$ cat src/rtl/i2c_multi_channel_ctrl_if.sv
// Byte-level I2C receiver side and coefficient-store side of the multi-channel loader.
// The width parameters must match the ones given to the controller.
interface i2c_multi_channel_ctrl_if #(
   parameter int unsigned NCH         = 4,
   parameter int unsigned NTAPS       = 8,
   parameter int unsigned COEFF_BYTES = 2
);
   localparam int unsigned NBYTES = NTAPS * COEFF_BYTES;
   localparam int unsigned AW     = $clog2(NBYTES);
   localparam int unsigned CHW    = (NCH > 1) ? $clog2(NCH) : 1;

   logic [7:0]     i2c_byte_in;
   logic           i2c_valid_in;
   logic           i2c_start_in;
   logic           i2c_stop_in;
   logic           ack_out;
   logic [7:0]     coeff_byte_out;
   logic [AW-1:0]  coeff_addr_out;
   logic [CHW-1:0] coeff_ch_out;
   logic           coeff_we_out;
   logic [NCH-1:0] load_en_out;
   logic [NCH-1:0] filter_en_out;

   modport slave (
      input  i2c_byte_in, i2c_valid_in, i2c_start_in, i2c_stop_in,
      output ack_out, coeff_byte_out, coeff_addr_out, coeff_ch_out,
      output coeff_we_out, load_en_out, filter_en_out
   );

   modport master (
      output i2c_byte_in, i2c_valid_in, i2c_start_in, i2c_stop_in,
      input  ack_out, coeff_byte_out, coeff_addr_out, coeff_ch_out,
      input  coeff_we_out, load_en_out, filter_en_out
   );
endinterface

$ cat src/rtl/i2c_multi_channel_ctrl.sv
// Decodes I2C write transactions into per-channel coefficient-store writes,
// load strobes and filter enable/disable commands for NCH filter channels.
module i2c_multi_channel_ctrl #(
   parameter logic [6:0]  I2C_ADDR    = 7'h50,
   parameter int unsigned NCH         = 4,
   parameter int unsigned NTAPS       = 8,
   parameter int unsigned COEFF_BYTES = 2
) (
   input logic                  clk,
   input logic                  rst,
   i2c_multi_channel_ctrl_if.slave bus
);
   localparam int unsigned NBYTES = NTAPS * COEFF_BYTES;
   localparam int unsigned AW     = $clog2(NBYTES);
   localparam int unsigned CHW    = (NCH > 1) ? $clog2(NCH) : 1;
   localparam logic [6:0]    NCH_W    = 7'(NCH);
   localparam logic [AW-1:0] LAST_IDX = AW'(NBYTES - 1);

   typedef enum logic [2:0] {IDLE, HEADER, CMD, DATA, DONE, IGNORE} state_t;

   state_t         state_q, state_d;
   logic           valid_q;
   logic [AW-1:0]  cnt_q;
   logic [CHW-1:0] ch_q;
   logic           load_pend_q;

   logic           accept_c, abort_c;
   logic           ack_c, we_c, fin_c, fen_set_c, fen_clr_c, cnt_clr_c, ch_ld_c;
   logic [1:0]     op_c;
   logic [NCH-1:0] cmd_mask_c, ch_mask_c;

   assign accept_c   = bus.i2c_valid_in && !valid_q;
   assign abort_c    = bus.i2c_stop_in || bus.i2c_start_in;
   assign op_c       = bus.i2c_byte_in[7:6];
   assign cmd_mask_c = NCH'(1) << bus.i2c_byte_in[5:0];
   assign ch_mask_c  = NCH'(1) << ch_q;

   always_ff @(posedge clk) begin
      if (rst) state_q <= IDLE;
      else     state_q <= state_d;
   end

   // Next state and per-byte decisions; stop beats start beats byte accept
   always_comb begin
      state_d   = state_q;
      ack_c     = 1'b0;
      we_c      = 1'b0;
      fin_c     = 1'b0;
      fen_set_c = 1'b0;
      fen_clr_c = 1'b0;
      cnt_clr_c = 1'b0;
      ch_ld_c   = 1'b0;
      if (bus.i2c_stop_in) begin
         state_d = IDLE;
      end else if (bus.i2c_start_in) begin
         state_d = HEADER;
      end else if (accept_c) begin
         case (state_q)
            HEADER: begin
               if (bus.i2c_byte_in[7:1] == I2C_ADDR && !bus.i2c_byte_in[0]) begin
                  ack_c   = 1'b1;
                  state_d = CMD;
               end else begin
                  state_d = IGNORE;
               end
            end
            CMD: begin
               if ({1'b0, bus.i2c_byte_in[5:0]} >= NCH_W || op_c == 2'b11) begin
                  state_d = IGNORE;
               end else begin
                  ack_c   = 1'b1;
                  ch_ld_c = 1'b1;
                  case (op_c)
                     2'b00: begin
                        fen_clr_c = 1'b1;
                        cnt_clr_c = 1'b1;
                        state_d   = DATA;
                     end
                     2'b01: begin
                        fen_set_c = 1'b1;
                        state_d   = DONE;
                     end
                     default: begin
                        fen_clr_c = 1'b1;
                        state_d   = DONE;
                     end
                  endcase
               end
            end
            DATA: begin
               ack_c = 1'b1;
               we_c  = 1'b1;
               if (cnt_q == LAST_IDX) begin
                  fin_c   = 1'b1;
                  state_d = DONE;
               end
            end
            default: ;
         endcase
      end
   end

   // Byte tracking, ACK drive and coefficient write path
   always_ff @(posedge clk) begin
      if (rst) begin
         valid_q            <= 1'b0;
         cnt_q              <= '0;
         ch_q               <= '0;
         load_pend_q        <= 1'b0;
         bus.ack_out        <= 1'b1;
         bus.coeff_we_out   <= 1'b0;
         bus.coeff_byte_out <= '0;
         bus.coeff_addr_out <= '0;
         bus.coeff_ch_out   <= '0;
         bus.load_en_out    <= '0;
      end else begin
         valid_q          <= bus.i2c_valid_in;
         load_pend_q      <= fin_c;
         bus.coeff_we_out <= we_c;
         bus.load_en_out  <= load_pend_q ? ch_mask_c : '0;

         if (abort_c)           bus.ack_out <= 1'b1;
         else if (ack_c)        bus.ack_out <= 1'b0;
         else if (!bus.i2c_valid_in) bus.ack_out <= 1'b1;

         if (ch_ld_c) ch_q <= CHW'(bus.i2c_byte_in[5:0]);

         if (abort_c || cnt_clr_c)   cnt_q <= '0;
         else if (we_c && !fin_c)    cnt_q <= cnt_q + AW'(1);

         if (we_c) begin
            bus.coeff_byte_out <= bus.i2c_byte_in;
            bus.coeff_addr_out <= cnt_q;
            bus.coeff_ch_out   <= ch_q;
         end
      end
   end

   // Filter enables move only on commands and on load completion
   always_ff @(posedge clk) begin
      if (rst) begin
         bus.filter_en_out <= '0;
      end else begin
         if (fen_set_c)   bus.filter_en_out <= bus.filter_en_out | cmd_mask_c;
         if (fen_clr_c)   bus.filter_en_out <= bus.filter_en_out & ~cmd_mask_c;
         if (load_pend_q) bus.filter_en_out <= bus.filter_en_out | ch_mask_c;
      end
   end
endmodule
$ cat src/flat_wrapper.sv
// flat-port wrapper written by rule: the top's interface ports become plain ports
module i2c_multi_channel_ctrl_flat 
#(
   parameter logic [6:0]  I2C_ADDR    = 7'h50,
   parameter int unsigned NCH         = 4,
   parameter int unsigned NTAPS       = 8,
   parameter int unsigned COEFF_BYTES = 2
)
  (clk, rst, bus_i2c_byte_in, bus_i2c_valid_in, bus_i2c_start_in, bus_i2c_stop_in, bus_ack_out, bus_coeff_byte_out, bus_coeff_addr_out, bus_coeff_ch_out, bus_coeff_we_out, bus_load_en_out, bus_filter_en_out);
  i2c_multi_channel_ctrl_if #(.NCH(NCH), .NTAPS(NTAPS), .COEFF_BYTES(COEFF_BYTES)) bus_i ();
  input logic clk;
  input logic rst;
  input wire logic [$bits(bus_i.i2c_byte_in)-1:0] bus_i2c_byte_in;
  input wire logic [$bits(bus_i.i2c_valid_in)-1:0] bus_i2c_valid_in;
  input wire logic [$bits(bus_i.i2c_start_in)-1:0] bus_i2c_start_in;
  input wire logic [$bits(bus_i.i2c_stop_in)-1:0] bus_i2c_stop_in;
  output wire logic [$bits(bus_i.ack_out)-1:0] bus_ack_out;
  output wire logic [$bits(bus_i.coeff_byte_out)-1:0] bus_coeff_byte_out;
  output wire logic [$bits(bus_i.coeff_addr_out)-1:0] bus_coeff_addr_out;
  output wire logic [$bits(bus_i.coeff_ch_out)-1:0] bus_coeff_ch_out;
  output wire logic [$bits(bus_i.coeff_we_out)-1:0] bus_coeff_we_out;
  output wire logic [$bits(bus_i.load_en_out)-1:0] bus_load_en_out;
  output wire logic [$bits(bus_i.filter_en_out)-1:0] bus_filter_en_out;
  assign bus_i.i2c_byte_in = bus_i2c_byte_in;
  assign bus_i.i2c_valid_in = bus_i2c_valid_in;
  assign bus_i.i2c_start_in = bus_i2c_start_in;
  assign bus_i.i2c_stop_in = bus_i2c_stop_in;
  assign bus_ack_out = bus_i.ack_out;
  assign bus_coeff_byte_out = bus_i.coeff_byte_out;
  assign bus_coeff_addr_out = bus_i.coeff_addr_out;
  assign bus_coeff_ch_out = bus_i.coeff_ch_out;
  assign bus_coeff_we_out = bus_i.coeff_we_out;
  assign bus_load_en_out = bus_i.load_en_out;
  assign bus_filter_en_out = bus_i.filter_en_out;
  i2c_multi_channel_ctrl #(.I2C_ADDR(I2C_ADDR), .NCH(NCH), .NTAPS(NTAPS), .COEFF_BYTES(COEFF_BYTES)) u_core (.clk(clk), .rst(rst), .bus(bus_i));
endmodule
$ cat config.mk
export PLATFORM = ihp-sg13g2
export DESIGN_NAME = i2c_multi_channel_ctrl_flat
export DESIGN_NICKNAME = d
export VERILOG_FILES = /design/src/rtl/i2c_multi_channel_ctrl_if.sv /design/src/rtl/i2c_multi_channel_ctrl.sv /design/src/flat_wrapper.sv
export SDC_FILE = /design/constraint.sdc
export NUM_CORES = 1
export LEC_CHECK = 0
export ABC_AREA = 1
export BUFFER_PORTS_ARGS = -buffer_cell sg13g2_buf_2
export CAP_MARGIN = 20
export CORE_UTILIZATION = 30
export DETAILED_ROUTE_END_ITERATION = 8
export HOLD_SLACK_MARGIN = 0.05
export PLACE_DENSITY_LB_ADDON = 0.3
export SYNTH_ARGS = -nofsm -noshare
export SYNTH_HDL_FRONTEND = slang
export SYNTH_SLANG_ARGS = --single-unit
$ cat constraint.sdc
create_clock -name clk -period 0.99 [get_ports clk]
set_input_delay 0.198 -clock clk [delete_from_list [all_inputs] [get_ports clk]]
set_output_delay 0.198 -clock clk [all_outputs]
set_load 0.1 [all_outputs]
Word-level counts from Yosys, hierarchy flattened

Index checks and enable logic that the tools add are counted.

Word-level logic and storage cells: 102
Bits in registers: 35
Output and inout port bits: 24
Input port bits: 13

Magnitude comparators: 1
Add/sub/neg operators: 1
Bitwise logic cells: 5
Equal/unequal tests: 10
Mux-type cells: 49
Reductions and logical operators: 21
Shift operators: 2

Operators by type and width:

| operator            | number |
|---|---|
| $mux 1              | 40 |
| $mux 3              | 4 |
| $mux 4              | 3 |
| $pmux 3 s3          | 1 |
| $or 4x4->4          | 2 |
| $reduce_or 2->1     | 4 |
| $eq 7x7->1 const B  | 1 |
| $eq 3x2->1 const B  | 2 |
| $ge 6x3->1 const B  | 1 |
| $reduce_and 3->1    | 2 |
| $reduce_bool 3->1   | 2 |
| $shl 1x6->4 const A | 1 |
| $add 4x1->4 const B | 1 |
| $and 4x4->4         | 1 |
| $eq 4x4->1 const B  | 1 |
| $ne 2x1->1 const B  | 2 |
| $not 4->4           | 1 |
| $reduce_bool 4->1   | 1 |
| $shl 1x2->4 const A | 1 |
| $eq 3x1->1 const B  | 1 |
| $logic_and 1x1->1   | 3 |
| $logic_not 1->1     | 3 |
| $logic_or 1x1->1    | 3 |
| $ne 3x2->1 const B  | 1 |
| other kinds (7)     | 7 |

Longest topological paths before layout

Gate-level depths: netlist of the first run.

Word-level depth: 10
Mapped depth: 10
Mapped depth without buffers: 10

Worst setup path before layout of the first run

No wires, ideal clock.

Kind: input -> register
Start point: input bus_i2c_valid_in
End point: register u_core.cnt_q[2]
Library setup time: 0.128 ns
Path slack: 0.059 ns
Stages: 9
Arrival: 0.803 ns
Buffers on the path: 0
Cells stage by stage: inv_2 > nor2_2 > nand2_2 > inv_2 > nand2_2 > inv_4 > nand4_1 > nor2_1 > nor3_2

Cells in the longest elaborated chain, start to end: 6

RTL lines:

| element                                                               | RTL line                                                     | RTL |
|---|---|---|
| start: declaration                                                    | flat_wrapper.sv:14                                           | `input wire logic [$bits(bus_i.i2c_valid_in)-1:0] bus_i2c_valid_in;` |
| $logic_and 1x1->1 (*)                                                 | i2c_multi_channel_ctrl.sv:32                                 | `assign accept_c = bus.i2c_valid_in && !valid_q;` |
| $mux 1                                                                | i2c_multi_channel_ctrl.sv:57                                 | `end else if (accept_c) begin` |
| $mux 1                                                                | i2c_multi_channel_ctrl.sv:55                                 | `end else if (bus.i2c_start_in) begin` |
| $mux 1                                                                | i2c_multi_channel_ctrl.sv:53                                 | `if (bus.i2c_stop_in) begin` |
| $logic_or 1x1->1 / $logic_not 1->1 (equally long branches)            | i2c_multi_channel_ctrl.sv:128, i2c_multi_channel_ctrl.sv:129 |  |
| $reduce_or 2->1 (no line) / $logic_and 1x1->1 (equally long branches) | n/a                                                          |  |
| end signal: assignment                                                | i2c_multi_channel_ctrl.sv:129                                | `else if (we_c && !fin_c) cnt_q <= cnt_q + AW'(1);` |
| end: declaration                                                      | i2c_multi_channel_ctrl.sv:23                                 | `logic [AW-1:0] cnt_q;` |

Every way passes the cells marked *; elsewhere a longest branch is shown, timed or not.
A chain may end at the register's enable or synchronous reset.

Final worst setup path of the first run

Start point: register u_core.state_q[2]
End point: register u_core.cnt_q[3]

Cells in the longest elaborated chain, start to end: 7

RTL lines:

| element                                                               | RTL line                                                     | RTL |
|---|---|---|
| start: declaration                                                    | i2c_multi_channel_ctrl.sv:21                                 | `state_t state_q, state_d;` |
| start signal: assignment                                              | i2c_multi_channel_ctrl.sv:40                                 | `else state_q <= state_d;` |
| $eq 3x2->1                                                            | i2c_multi_channel_ctrl.sv:58                                 | `case (state_q)` |
| $mux 1                                                                | i2c_multi_channel_ctrl.sv:58                                 |  |
| $mux 1                                                                | i2c_multi_channel_ctrl.sv:57                                 |  |
| $mux 1                                                                | i2c_multi_channel_ctrl.sv:55                                 |  |
| $mux 1                                                                | i2c_multi_channel_ctrl.sv:53                                 |  |
| $logic_or 1x1->1 / $logic_not 1->1 (equally long branches)            | i2c_multi_channel_ctrl.sv:128, i2c_multi_channel_ctrl.sv:129 |  |
| $reduce_or 2->1 (no line) / $logic_and 1x1->1 (equally long branches) | n/a                                                          |  |

Parallel ways exist; a longest one is shown, timed or not.

==> results of run 1 <==
==> worst max-delay path, cell delays in order, from the launching register on <==
cell and delay [ns]:
dfrbpq_2 0.19, inv_2 0.03, nand2_2 0.08, nor2_2 0.11
nand3_1 0.12, buf_1 0.10, o21ai_1 0.08, buf_2 0.11
a21oi_1 0.04
==> final timing paths <==
path,from,end,slack [ns],cells past startpoint
setup / recovery,u_core.state_q[2]$_SDFFE_PP0P_,u_core.cnt_q[3]$_SDFFE_PP0P_,0.005,8
hold / removal,bus_i2c_byte_in[1],u_core.bus.coeff_byte_out[1]$_SDFFE_PP0P_,0.19,3
setup reg to reg,u_core.state_q[2]$_SDFFE_PP0P_,u_core.cnt_q[3]$_SDFFE_PP0P_,0.005,8
hold reg to reg,u_core.bus.coeff_addr_out[1]$_SDFFE_PP0P_,u_core.bus.coeff_addr_out[1]$_SDFFE_PP0P_,0.29,2
==> synthesized netlist by cell type <==
cell type   n  area (sq um)
and2_1      1          9.07
nand2b_1    3          27.2
nor3_1     11          99.8
nand4_1     2          21.8
buf_1       1          7.26
xnor2_1     1          14.5
o21ai_1    22           200
tiehi       1          7.26
nand2_1    30           218
dfrbpq_1   35          1710
a21oi_1    26           236
nand2_2     3          32.7
nor2b_1     3          27.2
inv_4       1          10.9
buf_4       1          14.5
nor3_2      3          49.0
inv_2       4          29.0
nand3_1     9          81.6
nor2_2      4          43.5
inv_1      26           142
buf_2       1          9.07
buf_8       1          23.6
nor2_1     20           145
==> layout make-up <==
type	count	area (sq um)
Inverter	31	181
Fill cell	663	5680
Sequential cell	35	1720
Clock buffer	9	131
Tie cell	35	254
Clock inverter	5	27.2
Multi-Input combinational cell	138	1250
Timing Repair Buffer	92	804
==> through the flow <==
| step | power [mW] | area (sq um) | worst slack, ns | cells | hold WS [ns] |
|---|---|---|---|---|---|
| 3_3_place_gp | 2.04 | 4070 | -0.0540 | 324 | 0.277 |
| 6_report | 2.70 | 4360 | 0.00475 | 345 | 0.192 |
| 3_5_place_dp | 2.04 | 4070 | -0.0803 | 324 | 0.282 |
| 4_1_cts | 2.73 | 4220 | 0.0252 | 338 | 0.175 |
| 5_1_grt | 2.82 | 4360 | -0.0368 | 345 | 0.177 |
| 2_1_floorplan | 1.98 | 3410 | 0.0591 | 243 | 0.254 |
==> logic make-up after synthesis <==
logic type / count (synthesis) / share of synthesized area, %
AOI/OAI and AO/OA: 48 / 13.8
DFF: 35 / 54.2
xor gates and xnor gates: 1 / 0.459
buffers and inverters: 35 / 7.46
and+or+nand+nor: 89 / 23.9
other: 1 / 0.229
==> per-layer routing <==
metal	track usage [%]	up-vias	part of all wire (%)
Metal1	-	942	-
Metal2	11.5	680	53
Metal3	7.65	29	44
Metal4	0.122	0	3.1
Metal5	0	-	0
==> state kept, by name, summed over array words and instances (netlist names) <==
signal / flops
u_core.bus.ack_out: 1
u_core.bus.coeff_addr_out: 4
u_core.bus.coeff_byte_out: 8
u_core.bus.coeff_ch_out: 2
u_core.bus.coeff_we_out: 1
u_core.bus.filter_en_out: 4
u_core.bus.load_en_out: 4
u_core.ch_q: 2
u_core.cnt_q: 4
u_core.load_pend_q: 1
u_core.state_q: 3
u_core.valid_q: 1
==> power breakdown <==
part           internal [mW]  total [mW]  switching (mW)
sequential              1.91        1.91         0.00176
combinational         0.0409       0.114          0.0730
clock                  0.348       0.680           0.333
total                   2.30        2.70           0.407
==> layout by cell type, fill, tap and decap left out, drive strengths merged <==
cell type,count
buf,101
nand2b,3
tiehi,35
nand4,2
and2,1
xnor2,1
nor2b,3
nand3,9
nor3,14
o21ai,22
a21oi,26
nand2,33
nor2,24
dfrbpq,35
inv,36
==> repair_timing <==
action                                  in CTS  in global routing
resized for setup                            0                 17
endpoints found under the setup margin       0                 25
setup buffers                                0                  7
==> results.yml, run 1 <==
setup_path:
  worstPathRequired_ns: 1.10
  critPathMaxFanout: 4
  worst-setup-path-type: "register to register"
  worst_ep_arrival_time_ns: 1.09
  cp-start-kind: "register"
  endpoint_kind: "register"
place:
  place_congestion: 0.477
  dpl.hpwl_um: 5030
  portBuffers: 36
pwr:
  irDropWorstVdd_v: 0.00483
  leakage_nw: 365
  power_density_mw_per_mm2: 620
floorplan:
  tap_cells: 0
  chipWidth_um: 138
  die-area_sq_mm: 0.0190
  core_region_area_sq_mm: 0.0100
  initial_utilization_pct: 31.5
  io_pins: 37
  fp.dieH_um: 138
  rows: 26
clocking:
  cts_inserted_buffers: 9
  clock_sinks: 35
  htreeDepth: 3
  cts-root-buf: "buf_4"
  cts_tree: "built"
  hold_buffers: 0
  clkLatencyLatePin_ns: 0.22
  clockBufferDepth: 2
  clk_pin_slew_ns: 0.04
finish:
  fin_util_pct: 43.4
  final_net_count: 355
  diodes: 0
  area_growth_pct: 38.0
  drive_above_1_share_pct: 23.2
synthesis:
  syn-cell-area_sq_mm: 0.00316
  synth_cell_types: 23
  synth_cells: 209
  syn_avg_cell_area_sq_um: 15.1
  yosys_warnings: 1
  synth-seq-cells: 35
  ys_seq_area_share_pct: 54.2
routing:
  drt_iter0_markers: 81
  drt-vias-per-instance: 4.79
  postRouteAntennaNets: 0
  wl_metal2_um: 3300
  routed_wl_um: 6200
  avgRoutedWirePerCell_um: 18.0
  drc_errors: 0
  metal3_length_um: 2710
  drtPass1Iterations: 4
  num_vias: 1651
  metal4WireLength_um: 195
timing:
  fin_crit_sh_pct: 99.5
  finalSetupViolCount: 0
  period_needed_ns: 0.985
  hold_violations: 0
  drv_slew: 0
  rsz0062_at_grt: "yes"
  slew_headroom_pct: 91.3
  fmax_mhz: 1010
  fin_worst_skew_ns: 0.00467
  tightest_slew_ns: 0.218
  drv_fanout: 0
  fin_tns_setup_ns: 0
global_route:
  gr-total-overflow: 0
  grt_pass1_vias: 1718
  grt_pass1_wl_um: 9900
  grt_max_degree: 9
  grt_usage_pct: 4.71
  antenna_found_initial: 0
run:
  maxCapViolCount: 0
hold_path:
  hp-class: "input pin to register"
status:
  run_status: "complete, no violations"
Power figures use the tool's default switching activity.
==> run 2, diff against run 1 <==
- RECOVER_POWER: not set -> 100
==> run 2 against run 1 <==
Effect of this change:
- wire length about the same
- sequential power about the same
- first-iteration DRC count up 3.7%
- die area unchanged
- non-clock buffer count unchanged
- count of clock-buffer cells in the layout unchanged
- clock skew about the same
- sequential cell count unchanged
- core utilization about the same
- cell count unchanged
- largest cell class unchanged
- cell area about the same
- critical path type unchanged
- critical path depth unchanged
==> results.yml, run 2 (synthesis gave the netlist of run 1 again) <==
place:
  dpl.hpwl_um: 5030
  portBuffers: 36
  dp.cells: 324
  place_congestion: 0.477
timing:
  finalSetupViolCount: 0
  period_needed_ns: 0.986
  fin_worst_skew_ns: 0.00466
  drv_slew: 0
  tightest_slew_ns: 0.218
  drv_fanout: 0
  rsz0062_at_grt: "yes"
  fin_crit_sh_pct: 99.6
  fmax_mhz: 1010
  hold_violations: 0
  slew_headroom_pct: 91.3
setup_path:
  worstPathRequired_ns: 1.10
  reg2reg_from: "u_core.state_q[2]$_SDFFE_PP0P_"
  path_buf_inv: 3
  r2r-end: "u_core.cnt_q[3]$_SDFFE_PP0P_"
  crit_path_start: "u_core.state_q[2]$_SDFFE_PP0P_"
  slowest_delay_ns: 0.19
  endpoint: "u_core.cnt_q[3]$_SDFFE_PP0P_"
  cp_slowest_cell: "dfrbpq_2"
  rrSetupSlack_ns: 0.004
  worstPathCellList: "inv_2 > nand2_2 > nor2_2 > nand3_1 > buf_1 > o21ai_1 > buf_2 > a21oi_1"
  endpoint_kind: "register"
  critical_path_cell_count: 8
  cp-start-kind: "register"
  ff2ff_path_depth: 8
  crit_family: "simple AND/OR/NAND/NOR gates"
  critPathMaxFanout: 4
  worst-setup-path-type: "register to register"
  worst_ep_arrival_time_ns: 1.09
routing:
  drtPass1Iterations: 4
  routed_wl_um: 6210
  num_vias: 1659
  avgRoutedWirePerCell_um: 18.0
  drt-vias-per-instance: 4.81
  drc_errors: 0
  drt_iter0_markers: 84
  postRouteAntennaNets: 0
global_route:
  grt_pass1_wl_um: 9900
  antenna_found_initial: 0
  grt_max_degree: 9
  busiest_layer: "Metal2"
  gr-total-overflow: 0
  metal3_usage_pct: 7.65
  grt_usage_pct: 4.71
  metal4_usage_pct: 0.122
  grt_use_metal2_pct: 11.5
  grt_pass1_vias: 1718
clocking:
  cts_tree: "built"
  clockBufferDepth: 2
  clkLatencyLatePin_ns: 0.22
  htreeDepth: 3
  clock_sinks: 35
  clk_pin_slew_ns: 0.04
  cts-root-buf: "buf_4"
  cts_inserted_buffers: 9
finish:
  area_growth_pct: 37.9
  diodes: 0
  regMostFlops: "u_core.bus.coeff_byte_out"
  drive_above_1_share_pct: 22.9
  mostFrequentLayoutCells: "buf_1, buf_2, tiehi"
  largest_reg_flops: 8
  final_net_count: 355
  final_common_cell: "buf_1"
  stdcell_count: 345
floorplan:
  rows: 26
  initial_utilization_pct: 31.5
  die-area_sq_mm: 0.0190
  fp.dieH_um: 138
  tap_cells: 0
  core_region_area_sq_mm: 0.0100
  io_pins: 37
  chipWidth_um: 138
pwr:
  power_mw: 2.70
  clkPwrFrac_pct: 25.2
  irDropWorstVdd_v: 0.00483
  internal-power_mw: 2.30
  leakage_nw: 365
  p_sw_share_pct: 15.1
  seqPwrFrac_pct: 70.6
  power_density_mw_per_mm2: 620
  switchingPower_mw: 0.407
  comb_power_share_pct: 4.2
hold_path:
  hold_path_depth: 3
  hp-class: "input pin to register"
status:
  run_status: "complete, no violations"
run:
  maxCapViolCount: 0
[run 2: changes by cell type in the layout (fill, tap and decap cells not counted)]
| cell | delta |
|---|---|
| buf_2 | -1 |
| buf_1 | +1 |
[run 2: cell type report]
type	count	area, sq um
clock inverters	5	27.2
flip-flops and latches	35	1720
repair buffers	92	802
clock buffers	9	131
multi-input cells	138	1250
inverters	31	181
fillers	664	5690
tie cells	35	254
[run 2: through the flow]
stage                     hold WS, ns  util [%]  cell area, sq um  setup WS, ns  TNS [ns]
after global routing            0.177      43.4              4360       -0.0368    -0.291
final                           0.192      43.4              4360       0.00359         0
after detailed placement        0.282      40.5              4070       -0.0803    -0.755
after CTS                       0.175      42.0              4220        0.0252         0
after global placement          0.277      40.5              4070       -0.0540    -0.483
after floorplan                 0.254         -              3410        0.0591         0
[run 2: worst register-to-register path, delay by kind of cell, from the launching register on]
family | cells | stage delay, ns
flip-flops | 1 | 0.19
AO/OA/AOI/OAI | 2 | 0.12
buffers and inverters | 3 | 0.24
AND/OR/NAND/NOR | 3 | 0.31
[run 2: worst min-delay path by stage]
stage,startpoint,end,slack (ns)
after floorplan,rst,u_core.valid_q$_SDFF_PP0_,0.25
after global routing,bus_i2c_byte_in[1],u_core.ch_q[1]$_SDFFE_PP0P_,0.18
after CTS,bus_i2c_byte_in[1],u_core.bus.coeff_byte_out[1]$_SDFFE_PP0P_,0.18
after global placement,u_core.bus.coeff_addr_out[1]$_SDFFE_PP0P_,u_core.bus.coeff_addr_out[1]$_SDFFE_PP0P_,0.28
after detailed placement,u_core.bus.coeff_byte_out[7]$_SDFFE_PP0P_,u_core.bus.coeff_byte_out[7]$_SDFFE_PP0P_,0.28
final,bus_i2c_byte_in[1],u_core.bus.coeff_byte_out[1]$_SDFFE_PP0P_,0.19
[run 2: routing by layer]
metal / vias up / wire length (um)
Metal5: - / 0
Metal4: 0 / 187
Metal3: 30 / 2720
Metal2: 687 / 3300
Metal1: 942 / -
[run 2: power by group through the flow]
| stage | logic, mW | registers (mW) | clock network (mW) |
|---|---|---|---|
| 2_1_floorplan | 0.0528 | 1.93 | 0 |
| 3_3_place_gp | 0.111 | 1.93 | 0 |
| 3_5_place_dp | 0.111 | 1.93 | 0 |
| 4_1_cts | 0.111 | 1.91 | 0.713 |
| 5_1_grt | 0.131 | 1.91 | 0.778 |
| 6_report | 0.114 | 1.91 | 0.680 |
[run 2: timing repair]
| item | in CTS | in global routing |
|---|---|---|
| setup endpoints to repair | 0 | 25 |
| hold buffers | 0 | 0 |
| setup buffers | 0 | 7 |
| gates resized for setup | 0 | 17 |
